`config.mk`:
```
export PLATFORM = ihp-sg13g2
export DESIGN_NAME = instruction_fetch_unit_segmented
export DESIGN_NICKNAME = d
export VERILOG_FILES = /design/src/rtl/fetch_pkg.sv /design/src/rtl/fetch_pc_register.sv /design/src/rtl/instruction_fetch_unit_segmented.sv
export SDC_FILE = /design/constraint.sdc
export NUM_CORES = 1
export LEC_CHECK = 0
export BUFFER_PORTS_ARGS = -buffer_cell sg13g2_buf_2
export CAP_MARGIN = 20
export CORE_ASPECT_RATIO = 2
export CORE_MARGIN = 18
export CORE_UTILIZATION = 51
export CTS_CLUSTER_DIAMETER = 200
export CTS_CLUSTER_SIZE = 7
export DETAILED_ROUTE_END_ITERATION = 10
export PLACE_DENSITY_LB_ADDON = 0.08
export SYNTH_ARGS = -nofsm -noshare
export SYNTH_HDL_FRONTEND = slang
export SYNTH_SLANG_ARGS = --single-unit
```
`constraint.sdc`:
```
create_clock -name clk -period 2.16 [get_ports clk]
set_clock_uncertainty 0.2 [all_clocks]
set_input_delay 0.648 -clock clk [delete_from_list [all_inputs] [get_ports clk]]
set_output_delay 0.648 -clock clk [all_outputs]
set_load 0.02 [all_outputs]
```
`src/rtl/fetch_pkg.sv`:
```
// Shared definitions for the segmented core's instruction fetch stage.
//   NOP_INSTRUCTION : canonical RISC-V NOP (addi x0, x0, 0), loaded into IF/ID
//                     whenever the register holds a bubble.
//   INSTR_BYTES     : byte stride between sequential instructions.
//   if_id_t         : contents of the IF/ID pipeline register.
package fetch_pkg;

  localparam logic [31:0] NOP_INSTRUCTION = 32'h0000_0013;
  localparam int unsigned INSTR_BYTES     = 4;

  typedef struct packed {
    logic [31:0] pc;
    logic [31:0] instruction;
    logic        valid;
  } if_id_t;

endpackage

```
`src/rtl/fetch_pc_register.sv`:
```
// Program counter register with its next-PC selection.
// Ports:
//   clk             : core clock, rising edge
//   rst             : synchronous active-high reset, loads RESET_VECTOR
//   stall           : hold the PC
//   redirect        : load redirect_target (word aligned), wins over stall
//   redirect_target : new PC byte address; bits [1:0] are ignored
//   pc              : current fetch PC
module fetch_pc_register
  import fetch_pkg::*;
#(
  parameter logic [31:0] RESET_VECTOR = 32'h0000_0000
) (
  input  logic        clk,
  input  logic        rst,
  input  logic        stall,
  input  logic        redirect,
  input  logic [31:0] redirect_target,
  output logic [31:0] pc
);

  logic [31:0] pc_reg;
  logic [31:0] pc_next;

  // Misaligned targets are quietly forced onto a word boundary; there is no
  // trap path in this core. The +4 adder drops its carry, so the PC wraps.
  always_comb begin
    pc_next = pc_reg;
    if (redirect) begin
      pc_next = redirect_target & ~32'd3;
    end else if (!stall) begin
      pc_next = pc_reg + 32'(INSTR_BYTES);
    end
  end

  always_ff @(posedge clk) begin
    if (rst) begin
      pc_reg <= RESET_VECTOR;
    end else begin
      pc_reg <= pc_next;
    end
  end

  assign pc = pc_reg;

endmodule

```
`src/rtl/instruction_fetch_unit_segmented.sv`:
```
// IF stage of the segmented RISC-V core. Holds the PC (via fetch_pc_register),
// drives the word address into the asynchronous instruction memory and
// captures the returned instruction into the IF/ID register.
// Ports:
//   clk, rst               : clock and synchronous active-high reset
//   stall                  : hold PC and IF/ID
//   redirect               : taken branch/jump; load redirect_target, bubble IF/ID
//   redirect_target        : new PC byte address
//   imem_address           : word address pc[memory_address_bits-1:2]
//   imem_data              : instruction read combinationally at imem_address
//   pc                     : current fetch PC
//   if_id_pc / if_id_instruction / if_id_valid : IF/ID register contents
// Optional build macro FETCH_PERF_COUNTERS_EN adds:
//   perf_fetched           : count of edges that loaded a valid instruction
//   perf_stall_cycles      : count of edges with stall=1 and redirect=0
module instruction_fetch_unit_segmented
  import fetch_pkg::*;
#(
  parameter int          memory_size         = 1024,
  parameter int          memory_address_bits = $clog2(memory_size),
  parameter logic [31:0] RESET_VECTOR        = 32'h0000_0000
) (
  input  logic                             clk,
  input  logic                             rst,
  input  logic                             stall,
  input  logic                             redirect,
  input  logic [31:0]                      redirect_target,
  output logic [memory_address_bits-3:0]   imem_address,
  input  logic [31:0]                      imem_data,
  output logic [31:0]                      pc,
  output logic [31:0]                      if_id_pc,
  output logic [31:0]                      if_id_instruction,
  output logic                             if_id_valid
`ifdef FETCH_PERF_COUNTERS_EN
  ,
  output logic [31:0]                      perf_fetched,
  output logic [31:0]                      perf_stall_cycles
`endif
);

  fetch_pc_register #(
    .RESET_VECTOR(RESET_VECTOR)
  ) u_pc_register (
    .clk            (clk),
    .rst            (rst),
    .stall          (stall),
    .redirect       (redirect),
    .redirect_target(redirect_target),
    .pc             (pc)
  );

  // Truncation makes fetch wrap modulo memory_size.
  assign imem_address = pc[memory_address_bits-1:2];

  if_id_t if_id_reg;
  if_id_t if_id_next;

  always_comb begin
    if_id_next = if_id_reg;
    if (redirect) begin
      if_id_next = '{pc: 32'd0, instruction: NOP_INSTRUCTION, valid: 1'b0};
    end else if (!stall) begin
      if_id_next = '{pc: pc, instruction: imem_data, valid: 1'b1};
    end
  end

  always_ff @(posedge clk) begin
    if (rst) begin
      if_id_reg <= '{pc: 32'd0, instruction: NOP_INSTRUCTION, valid: 1'b0};
    end else begin
      if_id_reg <= if_id_next;
    end
  end

  assign if_id_pc          = if_id_reg.pc;
  assign if_id_instruction = if_id_reg.instruction;
  assign if_id_valid       = if_id_reg.valid;

`ifdef FETCH_PERF_COUNTERS_EN
  logic [31:0] perf_fetched_reg;
  logic [31:0] perf_stall_cycles_reg;

  // Both counters wrap naturally on overflow.
  always_ff @(posedge clk) begin
    if (rst) begin
      perf_fetched_reg      <= 32'd0;
      perf_stall_cycles_reg <= 32'd0;
    end else begin
      if (!redirect && !stall) begin
        perf_fetched_reg <= perf_fetched_reg + 32'd1;
      end
      if (!redirect && stall) begin
        perf_stall_cycles_reg <= perf_stall_cycles_reg + 32'd1;
      end
    end
  end

  assign perf_fetched      = perf_fetched_reg;
  assign perf_stall_cycles = perf_stall_cycles_reg;
`endif

endmodule

```
==> impl_metrics.ini, run 1 <==
[run]
cap_violations = 0

[cells_and_area]
nFillCells = 779
final_common_cell = buf_2
drive_gt1_share_pct = 24.1
largest_reg_flops = 32
fin_cells = 777
fin_nets = 844
final_cell_mix = 168 x buf_2, 93 x dfrbpq_1, 93 x tiehi
num_antenna_cells = 0
area_delta_synth_final_pct = 35.5

[logic_synthesis]
ys_seq_area_share_pct = 55.3
synthCells = 498
synth.top_cell.area_share_pct = 55.3
netlist.top_cell.by_area = dfrbpq_1
ys_warn_count = 1
synth-seq-cells = 93
synth_cell_types = 29
syn_area_per_cell_um2 = 16.5
synthTopCellsByArea = dfrbpq_1 55%, a21oi_1 9.0%, nand2_1 6.7%, nand2b_1 6.4%, buf_1 4.1%
synth_area_mm2 = 0.00824

[run_status]
violations = max-fanout violations
outcome = finished, violations left

[floorplan]
io_pins = 173
coreArea_mm2 = 0.0159
num_rows = 47
fp.dieW_um = 126
dieHeight_um = 216
taps = 0
start_util_pct = 51.9
fp.dieArea_mm2 = 0.0271

[sta]
min_period_over_period_pct = 84.1
finalMaxSlewViolations = 0
drv_fanout = 1
hold_viol = 0
rsz0062_at_grt = false
setup_viol = 0
period_minus_slack_ns = 1.82
fmax_ghz = 0.550
relSlewSlack_pct = 91.6
tightest_slew_ns = 0.212
setup_tns_ns = 0

[global_route]
grt_max_degree = 17
antenna_found_initial = 0
grt_pass1_vias = 4127
grt-ovfl-total = 0
grt.total_usage_pct = 9.72
grt_pass1_wl_um = 28600

[hold_path]
hp-class = register to register

[worst_setup_path]
critPathArrivalTime_ns = 1.75
cp-start-kind = input port
crit_top_cell = nor3_1
crit_path_end_kind = register
required_ns = 2.10
critPathMaxFanout = 5
critical-path-max-stage-delay_ns = 0.29
crit_type = input port to register
reg2reg_slack_ns = 0.48
crit_path_cell_trace = buf_2 -> nand3b_1 -> or4_1 -> buf_1 -> nor3_1 -> nor3_1 -> nor4_1
crit_slowest_cell = or4_1

[power]
p_int_mw = 3.65
p_clk_share_pct = 37.1
switching_power_uw = 742
swShare_pct = 16.9
ir_worst_vdd_mv = 2.67
p_per_area_mw_per_mm2 = 393
p_leak_nw = 357
seq_power_share_pct = 55.7
combPwrFrac_pct = 7.2

[detailed_routing]
wl_metal4_um = 533
drtIter0Drc = 262
drt-total-wl_um = 18600
vias_per_cell = 5.36
metal3_length_um = 7590
postRouteAntennaNets = 0
routedWlPerCell_um = 24.0
metal2_length_um = 10500
route.detailed.drc = 0
vias = 4165
dr.pass1.iters = 4

[placed_design]
dp_cells = 757
hpwlAfterDp_um = 15200
port_buffers = 166
gp_congestion = 0.568

[clock_network]
clk_path_buf_depth = 2
cts_tree = done
cts_hold_buffers = 0
postCtsSetupRepairBufs = 0
clock-sinks = 93
ctsResizeCount = 0
cts_made_buffers = 17
insertion_delay_ns = 0.30
cts_root_buf = buf_8
htreeDepth = 4
clkSlewWorstSetupHoldPaths_ns = 0.03
-- cell families after synthesis --
family	synth area share [%]
compound gates	11.1
xor+xnor	3.70
flops	55.3
mux	0.881
other cells	0.176
simple gates	23.2
buf+inv	5.57
-- power by group through the flow --
stage          clock network (mW)  logic [mW]  registers (mW)
2_1_floorplan                   0       0.151            2.49
3_3_place_gp                    0       0.305            2.46
3_5_place_dp                    0       0.311            2.47
4_1_cts                      1.65       0.313            2.45
5_1_grt                      1.72       0.345            2.45
6_report                     1.63       0.314            2.45
-- final cells by class --
cell class | count | area, um2 | share of cell area [%]
Clock buffer | 17 | 749 | 6.72
Clock inverter | 3 | 16.3 | 0.146
Inverter | 7 | 38.1 | 0.342
Multi-Input combinational cell | 343 | 3210 | 28.7
Sequential cell | 93 | 4560 | 40.8
Tie cell | 97 | 704 | 6.31
Timing Repair Buffer | 217 | 1890 | 16.9
-- final timing paths --
path	start	to	cells past startpoint
max	stall	u_pc_register.pc[18]	7
min	if_id_instruction[22]	if_id_instruction[22]	2
max reg2reg	u_pc_register.pc[3]	u_pc_register.pc[18]	6
min reg2reg	if_id_instruction[22]	if_id_instruction[22]	2
-- stage by stage --
stage | worst slack (ns) | cell area (um2) | power [mW] | hold slack (ns) | util [%]
2_1_floorplan | 0.184 | 8930 | 2.64 | 0.133 | -
3_3_place_gp | 0.104 | 10400 | 2.77 | 0.0810 | 65.5
3_5_place_dp | 0.0623 | 10400 | 2.78 | 0.0913 | 65.5
4_1_cts | 0.380 | 11200 | 4.41 | 0.101 | 70.3
5_1_grt | 0.308 | 11200 | 4.52 | 0.113 | 70.3
6_report | 0.343 | 11200 | 4.39 | 0.0974 | 70.3
-- cell usage after synthesis (all sizes together) --
master and count:
buf 53, nor2b 3, dfrbpq 93, a21oi 82, tiehi 1, xor2 10
or4 2, nor4 14, and3 8, and4 2, nand3 7, o21ai 19
xnor2 11, tielo 1, or3 1, nor3 15, and2 3, inv 7
nand3b 1, or2 4, nand4 8, nand2 76, mux2 4, nor2 15
nand2b 58
-- critical path, delay by kind of cell --
kind	cells	cell delay [ns]
AND/OR/NAND/NOR	5	0.88
buffers and inverters	2	0.22
-- routing by layer --
layer | share of wire [%] | track usage (%)
Metal2 | 56 | 27.5
Metal3 | 41 | 13.3
Metal4 | 2.9 | 0
Metal5 | 0 | 0
(Power assumes the default switching activity.)
==> run 2: changes to the inputs <==
- ABC_AREA: unset -> 1
- clock period: 2.16 -> 1.9 ns (I/O delays scaled with it)
==> run 2 against run 1 <==
Compared with the run above: the run ends with max-fanout violations, negative setup slack unresolved; clock power up 19%; final cell count up 9.4%; register-to-register slack worse by 0.86 ns; clock-buffer cell count up 12; critical path depth up 10; core utilization up 5.1 points; sequential power up 13%; first-iteration DRC count up 7.3%; global-route usage up 0.72 points; worst setup slack worse by 0.73 ns; sequential cell count unchanged; combinational power up 30%; critical endpoint is now u_pc_register.pc[31]; highest routed layer unchanged.
==> impl_metrics.ini, run 2 <==
[cells_and_area]
final_common_cell = buf_2
largest_reg_flops = 32
final_util_pct = 75.4
fin_cells = 850
drive_gt1_share_pct = 24.9
regArea_mm2 = 0.00456
area_delta_synth_final_pct = 45.2
fin_nets = 905
final_cell_mix = 176 x buf_2, 106 x buf_1, 93 x tiehi
nFillCells = 692
multiInputGateArea_mm2 = 0.00263
num_antenna_cells = 0

[power]
ir_worst_vdd_mv = 4.60
p_per_area_mw_per_mm2 = 448
total_power_mw = 5.13
p_leak_nw = 309

[clock_network]
clkSlewWorstSetupHoldPaths_ns = 0.03
clk_path_buf_depth = 2
clock-sinks = 93
cts_root_buf = buf_8
cts_tree = done
cts_made_buffers = 17
insertion_delay_ns = 0.30
htreeDepth = 4
cts_hold_buffers = 0

[sta]
hold_viol = 0
setup_viol = 11
tightest_slew_ns = 0.192
relSlewSlack_pct = 92.4
period_minus_slack_ns = 2.28
final.setup.worst_slack_ns = -0.383
rsz0062_at_grt = true
drv_fanout = 1
fmax_ghz = 0.438
min_period_over_period_pct = 120
finalMaxSlewViolations = 0

[logic_synthesis]
netlist.top_cell.by_area = dfrbpq_1
synth_ff_type = dfrbpq_1
synth_common_cells = 93 x dfrbpq_1, 89 x a21oi_1, 75 x inv_1
ys_warn_count = 1
syn_area_per_cell_um2 = 15.9
synth_cell_types = 20
synthTopCellsByArea = dfrbpq_1 58%, a21oi_1 10%, o21ai_1 7.4%, inv_1 5.2%, buf_1 4.0%
ys_seq_area_share_pct = 57.8
synth_area_mm2 = 0.00789
synth.top_cell.area_share_pct = 57.8
synth-seq-cells = 93
yosysMostFrequentCell = dfrbpq_1
synthCells = 495

[detailed_routing]
routedWlPerCell_um = 23.4
vias_per_cell = 5.25
dr.pass1.iters = 4
postRouteAntennaNets = 0
drtIter0Drc = 281
vias = 4465
route.detailed.drc = 0
drt-total-wl_um = 19900

[global_route]
grt_pass1_wl_um = 30800
grt-ovfl-total = 0
metal4_usage_pct = 0.125
metal3_usage_pct = 15.0
top_usage_layer = Metal2
grt_use_metal2_pct = 28.4
grt_pass1_vias = 4558
antenna_found_initial = 0
grt.total_usage_pct = 10.4
grt_max_degree = 17

[worst_setup_path]
crit_type = register to register
reg2reg_slack_ns = -0.38
r2r_cells = 17
r2r_start = u_pc_register.pc[4]
required_ns = 1.87
crit_path_end_kind = register
critPathMaxFanout = 4
r2r-end = u_pc_register.pc[31]
critPathArrivalTime_ns = 2.25
cp-start-kind = register

[placed_design]
gp_congestion = 0.561
hpwlAfterDp_um = 15500
dp_cells = 801
port_buffers = 166
dp_slack_ns = -0.404

[run_status]
outcome = finished, violations left
violations = max-fanout violations, negative setup slack

[floorplan]
dieHeight_um = 212
coreArea_mm2 = 0.0152
num_rows = 46
fp.dieW_um = 124
start_util_pct = 51.9
io_pins = 173
taps = 0
fp.dieArea_mm2 = 0.0263

[hold_path]
holdPathStages = 2
hp-class = register to register
min-delay-start = if_id_instruction[27]
hold_end = if_id_instruction[27]

[run]
cap_violations = 0
[run 2: how the worst max path moves through the flow]
| stage | to | slack (ns) | from | cells past startpoint |
|---|---|---|---|---|
| after floorplan | u_pc_register.pc[31] | -0.59 | u_pc_register.pc[2] | 14 |
| after global placement | u_pc_register.pc[28] | -0.34 | u_pc_register.pc[4] | 15 |
| after detailed placement | u_pc_register.pc[28] | -0.40 | u_pc_register.pc[4] | 15 |
| after CTS | u_pc_register.pc[31] | -0.33 | u_pc_register.pc[4] | 17 |
| after global routing | u_pc_register.pc[31] | -0.56 | u_pc_register.pc[2] | 17 |
| final | u_pc_register.pc[31] | -0.38 | u_pc_register.pc[4] | 17 |
[run 2: kinds of logic (layout without fill, tap and decap cells)]
group / after synthesis / in the layout / synth area share (%)
XOR/XNOR: 3 / 3 / 0.552
buffers and inverters: 118 / 378 / 9.13
AO/OA/AOI/OAI: 181 / 181 / 21.5
flip-flops: 93 / 93 / 57.8
other: 2 / 97 / 0.184
AND/OR/NAND/NOR: 98 / 98 / 10.9
[run 2: per-stage QoR]
stage	area, um2	hold WS, ns	setup TNS, ns
final	11500	0.0883	-3.04
after global placement	10400	0.0786	-2.23
after CTS	11500	0.0909	-3.16
after detailed placement	10400	0.0822	-2.62
after floorplan	8580	0.130	-4.52
after global routing	11500	0.105	-5.09
[run 2: routing by layer]
layer	share of wire, %	wire length, um
Metal5	0	0
Metal4	2.7	542
Metal3	41	8160
Metal2	56	11100
[run 2: report_power, final]
| part | internal (mW) | total (mW) | switching (mW) |
|---|---|---|---|
| Sequential | 2.75 | 2.78 | 0.0363 |
| Clock | 1.33 | 1.94 | 0.609 |
| Combinational | 0.149 | 0.407 | 0.258 |
| Total | 4.23 | 5.13 | 0.903 |
[run 2: critical path, stage by stage (launching register included)]
cell and delay (ns):
dfrbpq_2 0.18, nand3_1 0.11, nor3_2 0.11, nand4_1 0.17
nor3_2 0.11, nand4_1 0.10, buf_2 0.11, nor3_2 0.09
nand4_1 0.16, nor3_2 0.12, nand4_1 0.13, buf_2 0.12
nor3_2 0.10, buf_2 0.12, nand3_1 0.07, nand2_1 0.04
nand3_1 0.07, a21oi_1 0.06
[run 2: layout make-up]
cell class / instances / share of cell area [%]
Clock buffer: 29 / 7.30
Clock inverter: 3 / 0.143
Inverter: 75 / 3.59
Multi-Input combinational cell: 282 / 22.9
Sequential cell: 93 / 39.8
Tie cell: 97 / 6.14
Timing Repair Buffer: 271 / 20.1
[run 2: timing repair]
item                       4_1_cts  5_1_grt
setup endpoints to repair       11       17
pin swaps                        4        6
setup buffers                   24        5
gates resized for setup          7        6
==> run 3: changes to the inputs <==
- SETUP_SLACK_MARGIN: unset -> 0.02
==> run 3 against run 2 <==
Compared with the run above: the flow still finishes with violations (max-fanout violations, negative setup slack); via count rose by 0.63%; sequential power barely moved; final cell count fell by 0.12%; combinational power barely moved; total power barely moved; worst setup slack got worse by 0.0039 ns; global-route usage did not move; largest cell class unchanged; largest power group unchanged.
==> impl_metrics.ini, run 3 (same netlist as run 2, synthesis figures left out) <==
[cells_and_area]
final_util_pct = 75.4
fin_cells = 849
regArea_mm2 = 0.00456
largest_reg_flops = 32
fin_nets = 904
final_common_cell = buf_2
drive_gt1_share_pct = 25.0
num_antenna_cells = 0
nFillCells = 693
final_cell_mix = 176 x buf_2, 105 x buf_1, 93 x tiehi
finish.instance_area_mm2 = 0.0115
multiInputGateArea_mm2 = 0.00263
area_delta_synth_final_pct = 45.1

[global_route]
grt.total_usage_pct = 10.4
grt_pass1_wl_um = 30800
grt_max_degree = 17
grt_pass1_vias = 4558
grt-ovfl-total = 0
antenna_found_initial = 0

[sta]
finalMaxSlewViolations = 0
drv_fanout = 1
fmax_ghz = 0.437
rsz0062_at_grt = true
hold_ws_ns = 0.0883
final.setup.worst_slack_ns = -0.387
setup_tns_ns = -3.10
period_minus_slack_ns = 2.29
min_period_over_period_pct = 120
setup_viol = 11
hold_viol = 0
tightest_slew_ns = 0.193
relSlewSlack_pct = 92.3

[worst_setup_path]
crit_type = register to register
crit_path_end_kind = register
required_ns = 1.87
critPathArrivalTime_ns = 2.26
critPathMaxFanout = 4
cp-start-kind = register

[detailed_routing]
vias_per_cell = 5.29
drtIter0Drc = 269
vias = 4493
postRouteAntennaNets = 0
drt-total-wl_um = 19800
route.detailed.drc = 0
dr.pass1.iters = 4
routedWlPerCell_um = 23.3

[floorplan]
start_util_pct = 51.9
num_rows = 46
dieHeight_um = 212
fp.dieArea_mm2 = 0.0263
io_pins = 173
coreArea_mm2 = 0.0152
taps = 0
fp.dieW_um = 124

[clock_network]
cts_made_buffers = 17
cts_hold_buffers = 0
clk_path_buf_depth = 2
htreeDepth = 4
insertion_delay_ns = 0.30
cts_root_buf = buf_8
clock-sinks = 93
cts_tree = done
clkSlewWorstSetupHoldPaths_ns = 0.03

[run_status]
outcome = finished, violations left
violations = max-fanout violations, negative setup slack

[hold_path]
hp-class = register to register

[run]
cap_violations = 0

[placed_design]
place_area_mm2 = 0.0104
dp_cells = 801
hpwlAfterDp_um = 15500
gp_congestion = 0.561
port_buffers = 166
dp_slack_ns = -0.404

[power]
p_leak_nw = 309
total_power_mw = 5.13
ir_worst_vdd_mv = 4.60
p_per_area_mw_per_mm2 = 448
-- run 3: final timing paths --
kind                    startpoint                     to  slack (ns)  cells past startpoint
max            u_pc_register.pc[4]   u_pc_register.pc[31]       -0.39                     17
min          if_id_instruction[27]  if_id_instruction[27]        0.09                      2
max reg2reg    u_pc_register.pc[4]   u_pc_register.pc[31]       -0.39                     17
min reg2reg  if_id_instruction[27]  if_id_instruction[27]        0.09                      2
-- run 3: timing repair --
item	in CTS	in global routing
cloned	0	0
endpoints found under the setup margin	11	17
pin swaps	4	6
setup buffers	24	5
gates resized for setup	7	6
-- run 3: layout make-up --
cell class	instances	area share [%]
sequential	93	39.8
multi-input combinational	282	22.9
timing repair buffer	270	20.0
clock buffer	29	7.30
tie	97	6.15
inverter	75	3.60
clock inverter	3	0.143
-- run 3: where the power goes --
group	switching [mW]	internal (mW)
combinational	0.257	0.149
clock	0.607	1.33
sequential	0.0363	2.75
-- run 3: critical path, cell delays in order, from the launching register on --
cell and delay, ns:
dfrbpq_2 0.18, nand3_1 0.11, nor3_2 0.11, nand4_1 0.17
nor3_2 0.11, nand4_1 0.10, buf_2 0.11, nor3_2 0.09
nand4_1 0.16, nor3_2 0.12, nand4_1 0.12, buf_2 0.11
nor3_2 0.10, buf_2 0.12, nand3_1 0.07, nand2_1 0.04
nand3_1 0.07, a21oi_1 0.06
-- run 3: metal layers --
layer,wire [um],GRT usage [%],vias to the layer above,part of all wire [%]
Metal2,10900,28.4,2018,55
Metal1,-,-,2337,-
Metal3,8140,15.0,138,41
Metal4,745,0.125,0,3.8
Metal5,0,0,-,0
